**config.mk**
```make
export PLATFORM = asap7
export DESIGN_NAME = snn_spike_readout
export DESIGN_NICKNAME = d
export VERILOG_FILES = /design/src/rtl/snn_readout_pkg.sv /design/src/rtl/sat_counter.sv /design/src/rtl/snn_spike_readout.sv
export SDC_FILE = /design/constraint.sdc
export NUM_CORES = 1
export LEC_CHECK = 0
export BUFFER_PORTS_ARGS = -buffer_cell BUFx4_ASAP7_75t_R
export CAP_MARGIN = 40
export CORE_MARGIN = 2
export CORE_UTILIZATION = 50
export CORNER = BC
export DETAILED_ROUTE_END_ITERATION = 16
export MAX_ROUTING_LAYER = M5
export PLACE_DENSITY = 0.73
export RECOVER_POWER = 100
export SETUP_SLACK_MARGIN = 5.0
export SLEW_MARGIN = 20
export SYNTH_ARGS = -nofsm -noshare
export SYNTH_HDL_FRONTEND = slang
export SYNTH_SLANG_ARGS = --single-unit
export TNS_END_PERCENT = 30
```
**constraint.sdc**
```tcl
# times in ps, capacitances in fF
create_clock -name clk -period 304 [get_ports clk]
set_input_delay 45.6 -clock clk [delete_from_list [all_inputs] [get_ports clk]]
set_output_delay 45.6 -clock clk [all_outputs]
set_load 1 [all_outputs]
```
**src/rtl/snn_readout_pkg.sv**
```systemverilog
// Shared types and default sizing for the spiking-network output readout.
package snn_readout_pkg;

  localparam int unsigned DefNeurons    = 8;
  localparam int unsigned DefCountBits  = 8;
  localparam int unsigned DefWindowBits = 8;

  typedef enum logic [1:0] {
    StIdle  = 2'd0,
    StAccum = 2'd1,
    StScan  = 2'd2,
    StDone  = 2'd3
  } state_e;

endpackage

```
**src/rtl/sat_counter.sv**
```systemverilog
// Up-counter with synchronous clear that sticks at all-ones instead of wrapping.
module sat_counter #(
  parameter int unsigned Width = 8
) (
  input  logic             clk,
  input  logic             reset,
  input  logic             clear_i,
  input  logic             inc_i,
  output logic [Width-1:0] q_o
);

  localparam logic [Width-1:0] One = Width'(1);

  logic [Width-1:0] q_q, q_d;

  // Clear has priority over increment; increment is dropped once saturated.
  always_comb begin
    q_d = q_q;
    if (clear_i) begin
      q_d = '0;
    end else if (inc_i && (q_q != '1)) begin
      q_d = q_q + One;
    end
  end

  // Counter register.
  always_ff @(posedge clk) begin
    if (reset) begin
      q_q <= '0;
    end else begin
      q_q <= q_d;
    end
  end

  assign q_o = q_q;

endmodule

```
**src/rtl/snn_spike_readout.sv**
```systemverilog
// Output-layer readout: counts spikes per neuron over a window of execute steps, then
// walks the counters serially to find the argmax class, its count and a tie flag.
module snn_spike_readout
  import snn_readout_pkg::*;
#(
  parameter int unsigned Neurons    = DefNeurons,
  parameter int unsigned CountBits  = DefCountBits,
  parameter int unsigned WindowBits = DefWindowBits,
  localparam int unsigned IdxBits   = (Neurons > 1) ? $clog2(Neurons) : 1
) (
  input  logic                         clk,
  input  logic                         reset,
  input  logic                         enable_i,
  input  logic [Neurons-1:0]           spikes_i,
  input  logic [WindowBits-1:0]        window_len_i,
  input  logic                         start_i,
  output logic                         busy_o,
  output logic                         result_valid_o,
  input  logic                         result_ready_i,
  output logic [IdxBits-1:0]           result_class_o,
  output logic [CountBits-1:0]         result_count_o,
  output logic                         result_tie_o,
  output logic [Neurons*CountBits-1:0] counts_flat_o
);

  localparam logic [WindowBits-1:0] StepOne = WindowBits'(1);
  localparam logic [IdxBits-1:0]    IdxOne  = IdxBits'(1);
  localparam logic [IdxBits-1:0]    IdxLast = IdxBits'(Neurons - 1);

  state_e                state_q, state_d;
  logic [WindowBits-1:0] step_q, step_d;
  logic [WindowBits-1:0] len_q, len_d;
  logic [IdxBits-1:0]    idx_q, idx_d;
  logic [CountBits-1:0]  best_q, best_d;
  logic [IdxBits-1:0]    class_q, class_d;
  logic                  tie_q, tie_d;

  logic [CountBits-1:0]  counts [Neurons];
  logic                  clear_cnt;
  logic                  acc_step;
  logic [CountBits-1:0]  cur_count;

  assign clear_cnt = (state_q == StIdle) && start_i;
  assign acc_step  = (state_q == StAccum) && enable_i;

  for (genvar g = 0; g < Neurons; g++) begin : gen_cnt
    sat_counter #(
      .Width(CountBits)
    ) u_cnt (
      .clk    (clk),
      .reset  (reset),
      .clear_i(clear_cnt),
      .inc_i  (acc_step && spikes_i[g]),
      .q_o    (counts[g])
    );
    assign counts_flat_o[g*CountBits +: CountBits] = counts[g];
  end

  // Single shared comparator input for the serial argmax.
  assign cur_count = counts[idx_q];

  // Next-state logic: window control, step counting and the serial argmax scan.
  always_comb begin
    state_d = state_q;
    step_d  = step_q;
    len_d   = len_q;
    idx_d   = idx_q;
    best_d  = best_q;
    class_d = class_q;
    tie_d   = tie_q;
    unique case (state_q)
      StIdle: begin
        if (start_i) begin
          len_d   = window_len_i;
          step_d  = '0;
          idx_d   = '0;
          // An empty window skips accumulation and scans the freshly cleared counters.
          state_d = (window_len_i == '0) ? StScan : StAccum;
        end
      end
      StAccum: begin
        if (enable_i) begin
          step_d = step_q + StepOne;
          if ((step_q + StepOne) == len_q) begin
            state_d = StScan;
          end
        end
      end
      StScan: begin
        if (idx_q == '0) begin
          best_d  = cur_count;
          class_d = '0;
          tie_d   = 1'b0;
        end else if (cur_count > best_q) begin
          best_d  = cur_count;
          class_d = idx_q;
          tie_d   = 1'b0;
        end else if (cur_count == best_q) begin
          // Keep the lower index, just flag that the max is shared.
          tie_d = 1'b1;
        end
        idx_d = idx_q + IdxOne;
        if (idx_q == IdxLast) begin
          idx_d   = '0;
          state_d = StDone;
        end
      end
      StDone: begin
        if (result_ready_i) begin
          state_d = StIdle;
        end
      end
      default: state_d = StIdle;
    endcase
  end

  // State and datapath registers.
  always_ff @(posedge clk) begin
    if (reset) begin
      state_q <= StIdle;
      step_q  <= '0;
      len_q   <= '0;
      idx_q   <= '0;
      best_q  <= '0;
      class_q <= '0;
      tie_q   <= 1'b0;
    end else begin
      state_q <= state_d;
      step_q  <= step_d;
      len_q   <= len_d;
      idx_q   <= idx_d;
      best_q  <= best_d;
      class_q <= class_d;
      tie_q   <= tie_d;
    end
  end

  assign busy_o         = (state_q == StAccum) || (state_q == StScan);
  assign result_valid_o = (state_q == StDone);
  assign result_class_o = class_q;
  assign result_count_o = best_q;
  assign result_tie_o   = tie_q;

endmodule
```
### Yosys cells after proc, flatten, opt, wreduce, memory -nomap -nowiden

Index checks and enable logic that the tools add are counted.

* flip-flop bits (word level): 97
* bits of input ports: 21
* output and inout bits: 78
* logic and storage cells: 103

* add/subtract/negate cells: 10
* $lt $le $gt $ge: 2
* eq/ne operators: 19
* multiplexer cells: 23
* bitwise logic cells: 1
* reduce and logical (&&, ||, !) cells: 33

Operators by type and width (number)
* $add 8x1->8 const B: 9
* $ne 8x8->1 const B: 8
* $mux 8: 6
* $bmux 8 s3: 1
* $logic_and 1x1->1: 18
* $eq 8x8->1: 2
* $pmux 8 s2: 1
* $mux 2: 6
* $mux 3: 4
* $gt 8x8->1: 1
* $logic_not 8->1: 1
* $pmux 2 s4: 1
* $reduce_and 2->1: 4
* $ne 2x2->1 const B: 3
* $pmux 3 s2: 1
* $reduce_bool 2->1: 3
* $reduce_and 5->1: 1
* $eq 2x2->1 const B: 2
* $ge 4x4->1 const B: 1
* $ne 2x1->1 const B: 2
* $not 3->4: 1
* $add 3x1->3 const B: 1
* $eq 3x3->1 const B: 1
* $logic_not 3->1: 1
* other kinds (7): 9

### Longest topological paths before layout

Gate-level depths: netlist of the first run.

* depth after elaboration: 8
* depth in mapped cells: 11
* mapped depth without buffers: 9

### Modules after synthesis

From an unflattened synthesis of the first run, not the netlist that was laid out.

* cells, all modules: 722
* area, all modules: 87.524 um2

By module, submodules not included
* snn_spike_readout: times used 1, cells an instance 386, area each 44.834 um2, sequential area each 9.623 um2
* sat_counter: times used 8, cells an instance 42, area each 5.336 um2, sequential area each 2.333 um2

### Worst setup path before layout of the first run

Ideal clock, no wire load.

* path kind: register to register
* from: register idx_q[0]
* to: register class_q[2], in the netlist result_class_o[2]
* setup time: 9.4 ps
* arrival: 280.5 ps
* required time: 294.6 ps
* slack: 14.1 ps
* cell stages (with the launch flop): 12
* buffers on the path: 2
* clock period less this slack: 289.9 ps
* cell sequence: DFFHQNx1 BUFx6f INVx4 BUFx6f NAND2x1 OA211x2 OR4x1 XNOR2x2 AND5x2 AOI211x1 AO21x2 AO32x2

* cells in the longest elaborated chain, start to end: 7
* elaborated cells between the ends (all ways): 9
* those cells by class: order compare: 1; mux: 4; bitwise: 1; reduce/logical: 3

RTL lines
* from (decl): RTL line snn_spike_readout.sv:33 `logic [IdxBits-1:0] idx_q, idx_d;`
* from (signal assigned): RTL line snn_spike_readout.sv:131 `idx_q <= idx_d;`
* $not 3->4 (not written as such): RTL line snn_spike_readout.sv:60 `assign cur_count = counts[idx_q];`
* $bmux 8 s3: RTL line snn_spike_readout.sv:60
* $mux 8 (not written as such) (2 in series): RTL line snn_spike_readout.sv:60
* $gt 8x8->1: RTL line snn_spike_readout.sv:94 `end else if (cur_count > best_q) begin`
* $reduce_bool 2->1 (no line)
* $reduce_and 2->1 (no line)
* to (signal assigned): RTL line snn_spike_readout.sv:133 `class_q <= class_d;`
* to (decl): RTL line snn_spike_readout.sv:35 `logic [IdxBits-1:0] class_q, class_d;`

Parallel ways exist; a longest one is shown, timed or not. The select of a mux whose other input is x is not followed.
A chain may end at the register's enable or synchronous reset.

### Worst setup path after layout of the first run

* from: register idx_q[0]
* to: register class_q[0], in the netlist result_class_o[0]

The elaborated chain is that of the path after synthesis.

==> results.py, run 1 <==
metrics = {
    "critical_path": {
        "r2r_start": "idx_q[0]$_SDFFE_PP0P_",
        "cp-end-kind": "flip-flop",
        "path_buf_inv": 2,
        "reg2reg_depth": 11,
        "cp_top_family": "compound AO/OA/AOI/OAI gates",
        "path_cells": "BUFx6f > BUFx12f > NAND2x1 > OA211x2 > AO21x1 > AOI221x1 > XNOR2x2 > OR4x1 > OAI21x1 > AO21x2 > AO32x2",
        "r2r_setup_slack_ps": 4,
        "critPathSlowestCell": "DFFHQNx2",
        "worstPathMaxFanout": 8,
        "critPathKind": "flip-flop to flip-flop",
        "cp_slowest_stage_delay_ps": 48,
        "crit_required_ps": 346,
        "timing.rr.end": "result_class_o[0]$_SDFFE_PP0P_",
        "cp-start-kind": "flip-flop",
        "cp_data_arrival_time_ps": 343,
    },
    "logic_synthesis": {
        "syn-num-nets": 706,
        "ys.flop_type": "DFFHQNx1",
        "syn_area_um2": 83.6,
        "synth_cell_type_count": 42,
        "yosysSeqAreaShare_pct": 33.8,
        "synthCells": 685,
        "synth.avg_cell_area_um2": 0.122,
        "ys_ff_latch": 97,
        "ys_warn_count": 1,
        "async_reset_ff_share_pct": 0,
    },
    "finish": {
        "drive_above_1_share_pct": 40.1,
        "layout_commonest_cell": "BUFx4",
        "antenna_cells": 0,
        "final_cell_mix": "BUFx4 (107), INVx1 (104), DFFHQNx1 (95)",
        "syn_to_final_growth_pct": 19.0,
        "nNetsFinal": 817,
    },
    "global_routing": {
        "grt_pass1_vias": 5964,
        "grt_pass1_wl_mm": 3.02,
        "gr-total-overflow": 0,
        "grt_util_all_layers_pct": 10.7,
        "use_m2_pct": 17.9,
        "use_m4_pct": 3.44,
        "grt_max_degree": 45,
        "busiest_layer": "M2",
        "gr-usage-m3_pct": 16.4,
    },
    "routing": {
        "wire_per_inst_um": 2.22,
        "dr_total_vias": 6455,
        "ant_nets": 0,
        "drt_iter0_markers": 179,
        "drc_errors": 0,
        "first_pass_iters": 4,
        "vias_per_cell": 7.21,
        "drt_wl_total_mm": 1.98,
    },
    "run_status": {
        "status": "completed",
    },
    "place": {
        "preCtsSetupSlack_ps": 0.267,
        "io_buffers": 98,
        "gp_congestion": 0.635,
        "hpwlAfterDp_mm": 1.55,
    },
    "floorplan": {
        "fp-row-count": 47,
        "initial_core_util_pct": 51.3,
        "coreArea_um2": 163,
        "die_area_um2": 287,
        "die_h_um": 16.9,
        "dieWidth_um": 16.9,
        "ios": 99,
    },
    "pwr": {
        "p_int_mw": 0.811,
        "leakage_nw": 72.1,
        "power.density_nw_per_um2": 11300,
        "p_switching_mw": 0.317,
        "p_seq_share_pct": 45.2,
        "switching_share_pct": 28.1,
        "irDropWorstVdd_mv": 3.71,
        "combPwrFrac_pct": 21.4,
        "clkPwrFrac_pct": 33.4,
        "fin_total_pwr_mw": 1.13,
    },
    "clock_network": {
        "cts_hold_buf": 0,
        "clock_tree.root_cell": "BUFx4",
        "cts_tree": "done",
        "cts.sink_count": 97,
        "htreeDepth": 3,
        "clockBufferDepth": 2,
        "clk_pin_slew_ps": 24,
        "clkLatencyLatePin_ps": 52,
        "cts-buffers-inserted": 9,
    },
    "timing": {
        "fmax_ghz": 3.33,
        "setup_viol": 0,
        "finalClockSkew_ps": 4.35,
        "period_needed_ps": 300,
        "finalWorstSetupSlack_ps": 3.78,
        "finalCritPeriodShare_pct": 98.8,
        "whs_ps": 17.8,
        "drv_slew": 0,
        "timing.slew.headroom_pct": 55.9,
        "hold_viol": 0,
        "worstMarginPinSlew_ps": 141,
        "rsz0062_at_grt": "true",
    },
    "worst_hold_path": {
        "holdPathEnd": "len_q[2]$_SDFFE_PP0P_",
        "holdCritPathClass": "primary input to flip-flop",
        "hp-start": "window_len_i[2]",
        "whs_path_depth": 2,
    },
    "run": {
        "drv_cap": 0,
    },
}
==> per-layer routing <==
layer / up-vias / wire (µm)
M1: 2524 / -
M2: 3470 / 738
M3: 396 / 945
M4: 65 / 231
M5: 0 / 69
M6: 0 / 0
M7: - / 0
==> flip-flops by register name (all words and copies together), names as in the netlist <==
register / flops
len_q: 8
step_q: 8
idx_q: 3
state_q: 2
result_count_o: 8
result_tie_o: 1
gen_cnt.u_cnt.q_o: 64
result_class_o: 3
==> metrics by stage <==
step	instances	utilization (%)	TNS [ps]	instance area (µm²)
after floorplan	685	-	0	83.6
after global placement	864	58.3	0	95.0
after detailed placement	864	58.3	0	95.0
after CTS	883	60.2	0	98.1
after global routing	895	61.0	-3.03	99.6
final	895	61.0	0	99.6
==> synthesized netlist by cell type (2+ instances only) <==
cell type,number,share of area [%]
AND2x2,24,2.5
AND2x4,2,0.35
AND3x1,42,4.4
AND4x1,3,0.37
AO211x2,4,1.1
AO21x1,26,2.7
AO221x1,5,0.87
AO32x1,2,0.28
AO32x2,3,0.47
AOI211x1,6,1.3
AOI21x1,11,1.5
AOI221x1,2,0.49
BUFx12f,3,0.94
BUFx2,24,2.1
BUFx3,2,0.21
BUFx6f,4,0.70
DFFHQNx1,97,34
INVx1,103,5.4
INVx3,2,0.17
NAND2x1,69,7.2
NAND3x1,3,0.58
NOR2x1,26,2.7
NOR3x1,2,0.38
OA211x2,49,6.8
OA21x2,22,2.7
OAI21x1,19,2.6
OR2x2,28,2.9
OR3x1,39,4.1
OR4x1,17,2.1
OR5x1,7,0.98
XNOR2x1,3,0.63
XNOR2x2,26,5.0
==> worst max-delay path by stage <==
| stage | endpoint | slack, ps | start | cells after the start |
|---|---|---|---|---|
| after floorplan | result_class_o[2]$_SDFFE_PP0P_ | 14 | idx_q[0]$_SDFFE_PP0P_ | 11 |
| after global placement | result_class_o[0]$_SDFFE_PP0P_ | 7 | idx_q[2]$_SDFFE_PP0P_ | 8 |
| after detailed placement | result_count_o[5]$_SDFFE_PP0P_ | 0.3 | idx_q[2]$_SDFFE_PP0P_ | 9 |
| after CTS | result_class_o[0]$_SDFFE_PP0P_ | 7 | idx_q[0]$_SDFFE_PP0P_ | 10 |
| after global routing | result_class_o[0]$_SDFFE_PP0P_ | -2 | idx_q[0]$_SDFFE_PP0P_ | 11 |
| final | result_class_o[0]$_SDFFE_PP0P_ | 4 | idx_q[0]$_SDFFE_PP0P_ | 11 |
==> logic make-up after synthesis <==
kind of cell / synth area share, %
AOI/OAI and AO/OA: 21.4
xor gates and xnor gates: 5.80
adders and majority gates: 0.157
buffers and inverters: 9.81
DFF: 33.8
and+or+nand+nor: 29.1
==> power by group through the flow <==
| stage | Combinational, mW | Sequential (mW) | Clock [mW] |
|---|---|---|---|
| 4_1_cts | 0.237 | 0.510 | 0.378 |
| 2_1_floorplan | 0.197 | 0.527 | 0 |
| 6_report | 0.242 | 0.510 | 0.377 |
| 5_1_grt | 0.252 | 0.511 | 0.392 |
| 3_5_place_dp | 0.233 | 0.531 | 0 |
| 3_3_place_gp | 0.230 | 0.531 | 0 |
==> final cells by class <==
cell class              count  area, µm²
fillers                   892       63.5
clock inverters             4      0.642
flip-flops and latches     97       28.3
well taps                  94       2.74
multi-input cells         447       47.3
inverters                 107       4.81
repair buffers            134       13.7
clock buffers              12       2.03
==> repair_timing <==
action,CTS,global route
gates resized for setup,3,14
cloned,1,2
setup buffers,2,10
endpoints found under the setup margin,6,12
pin swaps,1,11
hold endpoints to repair,0,0
No activity file was read; power rests on OpenSTA's default activity.
==> run 2, diff against run 1 <==
CELL_PAD_IN_SITES_DETAIL_PLACEMENT = 1   (was not set)
CELL_PAD_IN_SITES_GLOBAL_PLACEMENT = 2   (was not set)
CORE_UTILIZATION = 37   (was 50)
PLACE_DENSITY = not set   (was 0.73)
PLACE_DENSITY_LB_ADDON = 0.1   (was not set)
==> run 2 against run 1 <==
Compared with the run above:
- the run now ends with setup timing unresolved
- count of clock-buffer cells in the layout is the same
- wire length grew 13%
- cell count grew 1.7%
- non-clock buffer count shrank 1
- first-iteration DRC count shrank 19%
- worst hold slack lost 0.068 ps
- critical path depth grew 3
- setup slack lost 4.0 ps
- total power shrank 4.5%
- core utilization shrank 16 points
- sequential power is essentially flat
==> results.py, run 2 (synthesized netlist as in run 1, its figures left out) <==
metrics = {
    "finish": {
        "multi_input_area_um2": 47.3,
        "nNetsFinal": 816,
        "regArea_um2": 28.3,
        "largest_register_ffs": 64,
        "syn_to_final_growth_pct": 18.8,
        "design_area_um2": 99.4,
        "antenna_cells": 0,
        "fin_cells": 910,
        "layout_commonest_cell": "BUFx4",
        "drive_above_1_share_pct": 40.4,
        "final_cell_mix": "BUFx4 (107), INVx1 (103), DFFHQNx1 (95)",
        "nFillCells": 1464,
    },
    "critical_path": {
        "cp-end-kind": "flip-flop",
        "path_cells": "BUFx6f > BUFx12f > BUFx12f > NAND2x2 > OA21x2 > AOI211x1 > BUFx3 > OR3x1 > AOI221x1 > AO221x1 > AOI211x1 > BUFx3 > AO211x2 > OA211x2",
        "critPathSlowestCell": "DFFHQNx2",
        "cp_data_arrival_time_ps": 353,
        "worstPathMaxFanout": 8,
        "crit_required_ps": 353,
        "cp_slowest_stage_delay_ps": 47,
        "critPathKind": "flip-flop to flip-flop",
        "cp-start-kind": "flip-flop",
    },
    "floorplan": {
        "coreArea_um2": 222,
        "fp-row-count": 55,
        "dieWidth_um": 19.0,
        "die_area_um2": 362,
        "initial_core_util_pct": 37.7,
        "die_h_um": 19.0,
        "ios": 99,
    },
    "place": {
        "preCtsSetupSlack_ps": 0.558,
        "hpwlAfterDp_mm": 1.79,
        "io_buffers": 98,
        "dpl.cell_count": 884,
        "placed_area_um2": 95.8,
        "gp_congestion": 0.616,
    },
    "routing": {
        "ant_nets": 0,
        "first_pass_iters": 4,
        "drt_iter0_markers": 145,
        "dr_total_vias": 6355,
        "drc_errors": 0,
        "wl_m4_um": 146,
        "wl_m3_mm": 1.10,
        "routedLengthm2_um": 939,
        "wire_per_inst_um": 2.47,
        "drt_wl_total_mm": 2.25,
        "vias_per_cell": 6.98,
    },
    "timing": {
        "rsz0062_at_grt": "true",
        "period_needed_ps": 304,
        "finalClockSkew_ps": 4.67,
        "finalCritPeriodShare_pct": 100,
        "setup_viol": 1,
        "finalWorstSetupSlack_ps": -0.222,
        "timing.slew.headroom_pct": 67.3,
        "drv_slew": 0,
        "worstMarginPinSlew_ps": 105,
        "hold_viol": 0,
        "fmax_ghz": 3.29,
    },
    "run": {
        "drv_cap": 0,
    },
    "clock_network": {
        "clkLatencyLatePin_ps": 51,
        "clockBufferDepth": 2,
        "cts-buffers-inserted": 9,
        "cts.sink_count": 97,
        "clock_tree.root_cell": "BUFx4",
        "cts_tree": "done",
        "clk_pin_slew_ps": 24,
        "htreeDepth": 3,
    },
    "pwr": {
        "leakage_nw": 71.3,
        "power.density_nw_per_um2": 10800,
        "irDropWorstVdd_mv": 2.92,
    },
    "global_routing": {
        "gr-total-overflow": 0,
        "grt_util_all_layers_pct": 9.64,
        "grt_pass1_vias": 6157,
        "grt_max_degree": 30,
        "grt_pass1_wl_mm": 3.41,
    },
    "run_status": {
        "violations": "setup timing",
        "status": "finished with violations",
    },
    "worst_hold_path": {
        "holdCritPathClass": "primary input to flip-flop",
    },
}
## run 2: cell count changes in the layout (fill, tap and decap cells not counted), sizes merged
cell / delta
BUF: -1
## run 2: through the flow
| stage | total power, mW | utilization (%) | hold slack, ps | setup TNS [ps] |
|---|---|---|---|---|
| finish | 1.08 | 44.8 | 17.7 | -0.222 |
| global route | 1.11 | 44.8 | 14.6 | -30.7 |
| CTS | 1.08 | 44.6 | 15.9 | 0 |
| detailed placement | 0.770 | 43.1 | 38.2 | 0 |
| global placement | 0.767 | 43.1 | 39.0 | 0 |
| floorplan | 0.724 | - | 36.9 | 0 |
## run 2: repair_timing
item                       CTS  global route
gates cloned                 2             0
hold buffers                 0             0
setup endpoints to repair    3            12
pin swaps                    4            12
resized for setup            9             5
setup buffers                6             2
## run 2: final cells by class
cell class,count,share of cell area (%)
timing repair buffer,133,13.7
clock buffer,12,1.60
tap,110,3.23
inverter,107,4.83
sequential,97,28.5
multi-input combinational,447,47.6
clock inverter,4,0.572
## run 2: worst max-delay path, delay by kind of cell, from the launching register on
family | cells | cell delay [ps]
AO/OA/AOI/OAI | 7 | 135
buffers and inverters | 5 | 88
flip-flops | 1 | 47
AND/OR/NAND/NOR | 2 | 26
## run 2: metal layers
layer | GRT usage (%) | vias to the layer above | share of wire (%)
M5 | 2.09 | 0 | 2.9
M2 | 16.2 | 3540 | 42
M6 | - | 0 | 0
M4 | 2.36 | 63 | 6.5
M3 | 15.2 | 229 | 49
M1 | - | 2523 | -
M7 | - | - | 0
## run 2: worst paths after layout
check | slack [ps] | end | start | depth (start not counted)
setup / recovery | -0.2 | result_count_o[5]$_SDFFE_PP0P_ | idx_q[0]$_SDFFE_PP0P_ | 14
hold / removal | 18 | state_q[1]$_SDFFE_PP0P_ | reset | 2
setup reg to reg | -0.2 | result_count_o[5]$_SDFFE_PP0P_ | idx_q[0]$_SDFFE_PP0P_ | 14
hold reg to reg | 39 | gen_cnt[7].u_cnt.q_o[7]$_SDFFE_PP0P_ | gen_cnt[7].u_cnt.q_o[7]$_SDFFE_PP0P_ | 1
## run 2: power breakdown
part           switching (mW)  internal (mW)  total (mW)
sequential             0.0131          0.497       0.510
clock                   0.180          0.140       0.320
combinational           0.124          0.124       0.248
total                   0.317          0.761        1.08
==> run 3, diff against run 2 <==
TNS_END_PERCENT = 100   (was 30)
==> run 3 against run 2 <==
Compared with the run above:
- global-route usage is the same
- sequential power about the same
- core utilization is 0.079 points higher
- count of clock-buffer cells in the layout stayed put
- register-to-register slack hardly changed
- sequential share of layout area decreased by 0.050 points
- first-iteration DRC count down 15%
- the flow now finishes without violations
==> results.py, run 3 (synthesized netlist as in run 1, its figures left out) <==
metrics = {
    "clock_network": {
        "cts.sink_count": 97,
        "cts-buffers-inserted": 9,
        "clk_pin_slew_ps": 25,
        "cts_hold_buf": 0,
        "cts_tree": "done",
        "clock_tree.root_cell": "BUFx4",
        "clockBufferDepth": 2,
        "clkLatencyLatePin_ps": 51,
        "htreeDepth": 3,
    },
    "global_routing": {
        "grt_util_all_layers_pct": 9.64,
        "grt_max_degree": 30,
        "grt_pass1_wl_mm": 3.41,
        "grt_pass1_vias": 6157,
        "gr-total-overflow": 0,
    },
    "routing": {
        "drt_wl_total_mm": 2.25,
        "dr_total_vias": 6308,
        "drc_errors": 0,
        "wire_per_inst_um": 2.47,
        "ant_nets": 0,
        "drt_iter0_markers": 123,
        "vias_per_cell": 6.92,
        "first_pass_iters": 3,
    },
    "finish": {
        "layout_commonest_cell": "BUFx4",
        "fin_cells": 912,
        "nNetsFinal": 818,
        "antenna_cells": 0,
        "design_area_um2": 99.6,
        "final_cell_mix": "BUFx4 (107), INVx1 (103), DFFHQNx1 (95)",
        "largest_register_ffs": 64,
        "syn_to_final_growth_pct": 19.1,
        "drive_above_1_share_pct": 40.5,
    },
    "critical_path": {
        "crit_required_ps": 353,
        "timing.rr.end": "result_count_o[5]$_SDFFE_PP0P_",
        "cp_slowest_stage_delay_ps": 47,
        "cp-start-kind": "flip-flop",
        "critPathSlowestCell": "DFFHQNx2",
        "worstPathMaxFanout": 8,
        "r2r_setup_slack_ps": 0.5,
        "critPathKind": "flip-flop to flip-flop",
        "reg2reg_depth": 14,
        "r2r_start": "idx_q[0]$_SDFFE_PP0P_",
        "cp-end-kind": "flip-flop",
        "cp_data_arrival_time_ps": 352,
        "path_cells": "BUFx6f > BUFx12f > BUFx12f > NAND2x2 > OA21x2 > AOI211x1 > BUFx3 > OR3x1 > AOI221x1 > AO221x1 > AOI211x1 > BUFx3 > AO211x2 > OA211x2",
    },
    "pwr": {
        "leakage_nw": 71.6,
        "irDropWorstVdd_mv": 2.89,
        "power.density_nw_per_um2": 10800,
    },
    "floorplan": {
        "fp-row-count": 55,
        "dieWidth_um": 19.0,
        "die_area_um2": 362,
        "ios": 99,
        "coreArea_um2": 222,
        "die_h_um": 19.0,
        "initial_core_util_pct": 37.7,
    },
    "timing": {
        "finalClockSkew_ps": 4.61,
        "worstMarginPinSlew_ps": 104,
        "drv_slew": 0,
        "timing.slew.headroom_pct": 67.4,
        "hold_viol": 0,
        "fmax_ghz": 3.30,
        "finalCritPeriodShare_pct": 99.8,
        "fin_tns_setup_ps": 0,
        "period_needed_ps": 303,
        "rsz0062_at_grt": "true",
        "setup_viol": 0,
    },
    "worst_hold_path": {
        "holdPathEnd": "state_q[1]$_SDFFE_PP0P_",
        "whs_path_depth": 2,
        "holdCritPathClass": "primary input to flip-flop",
        "hp-start": "reset",
    },
    "run_status": {
        "status": "completed",
    },
    "place": {
        "dpl.cell_count": 884,
        "io_buffers": 98,
        "placed_area_um2": 95.8,
        "hpwlAfterDp_mm": 1.79,
        "gp_congestion": 0.616,
    },
    "run": {
        "drv_cap": 0,
    },
}
## run 3: cell types whose count changed in the layout (fill, tap and decap cells not counted)
cell	previous run	this run
BUFx3	27	29
## run 3: where the power goes
part	switching [mW]	internal [mW]	total (mW)	leakage, nW
clock network	0.180	0.140	0.320	1.59
registers	0.0131	0.497	0.510	16.1
logic	0.124	0.125	0.248	53.9
## run 3: how the worst max path moves through the flow
stage,startpoint,to
after floorplan,idx_q[0]$_SDFFE_PP0P_,result_class_o[2]$_SDFFE_PP0P_
after global placement,idx_q[0]$_SDFFE_PP0P_,result_class_o[0]$_SDFFE_PP0P_
after detailed placement,idx_q[1]$_SDFFE_PP0P_,result_class_o[0]$_SDFFE_PP0P_
after CTS,idx_q[0]$_SDFFE_PP0P_,result_class_o[2]$_SDFFE_PP0P_
final,idx_q[0]$_SDFFE_PP0P_,result_count_o[5]$_SDFFE_PP0P_
after global routing,idx_q[0]$_SDFFE_PP0P_,result_count_o[5]$_SDFFE_PP0P_
## run 3: final cells by class
type,instances,area (µm²)
Sequential cell,97,28.3
Fill cell,1466,123
Timing Repair Buffer,135,13.8
Clock buffer,12,1.59
Inverter,107,4.80
Clock inverter,4,0.569
Multi-Input combinational cell,447,47.3
Tap cell,110,3.21
## run 3: repair_timing
item                                    in CTS  in global routing
resized for setup                            9                  5
pin swaps                                    4                 13
setup buffers                                6                  4
cloned                                       2                  0
endpoints found under the setup margin       3                 12
## run 3: metal layers
layer / wire length (µm) / global-route usage (%)
M7: 0 / -
M6: 0 / -
M5: 66 / 2.09
M4: 142 / 2.36
M3: 1090 / 15.2
M2: 947 / 16.2
## run 3: worst max-delay path, delay by kind of cell (launching register included)
family | cells | cell delay, ps
compound gates | 7 | 135
buf+inv | 5 | 88
flops | 1 | 47
simple gates | 2 | 26
## run 3: metrics by stage
| step | setup WS (ps) | total power [mW] | hold WS [ps] | util, % |
|---|---|---|---|---|
| after floorplan | 14.1 | 0.724 | 36.9 | - |
| after detailed placement | 0.558 | 0.770 | 38.2 | 43.1 |
| final | 0.526 | 1.08 | 17.4 | 44.8 |
| after CTS | 5.00 | 1.08 | 15.9 | 44.6 |
| after global placement | 5.69 | 0.767 | 39.0 | 43.1 |
| after global routing | -6.88 | 1.11 | 14.6 | 44.8 |
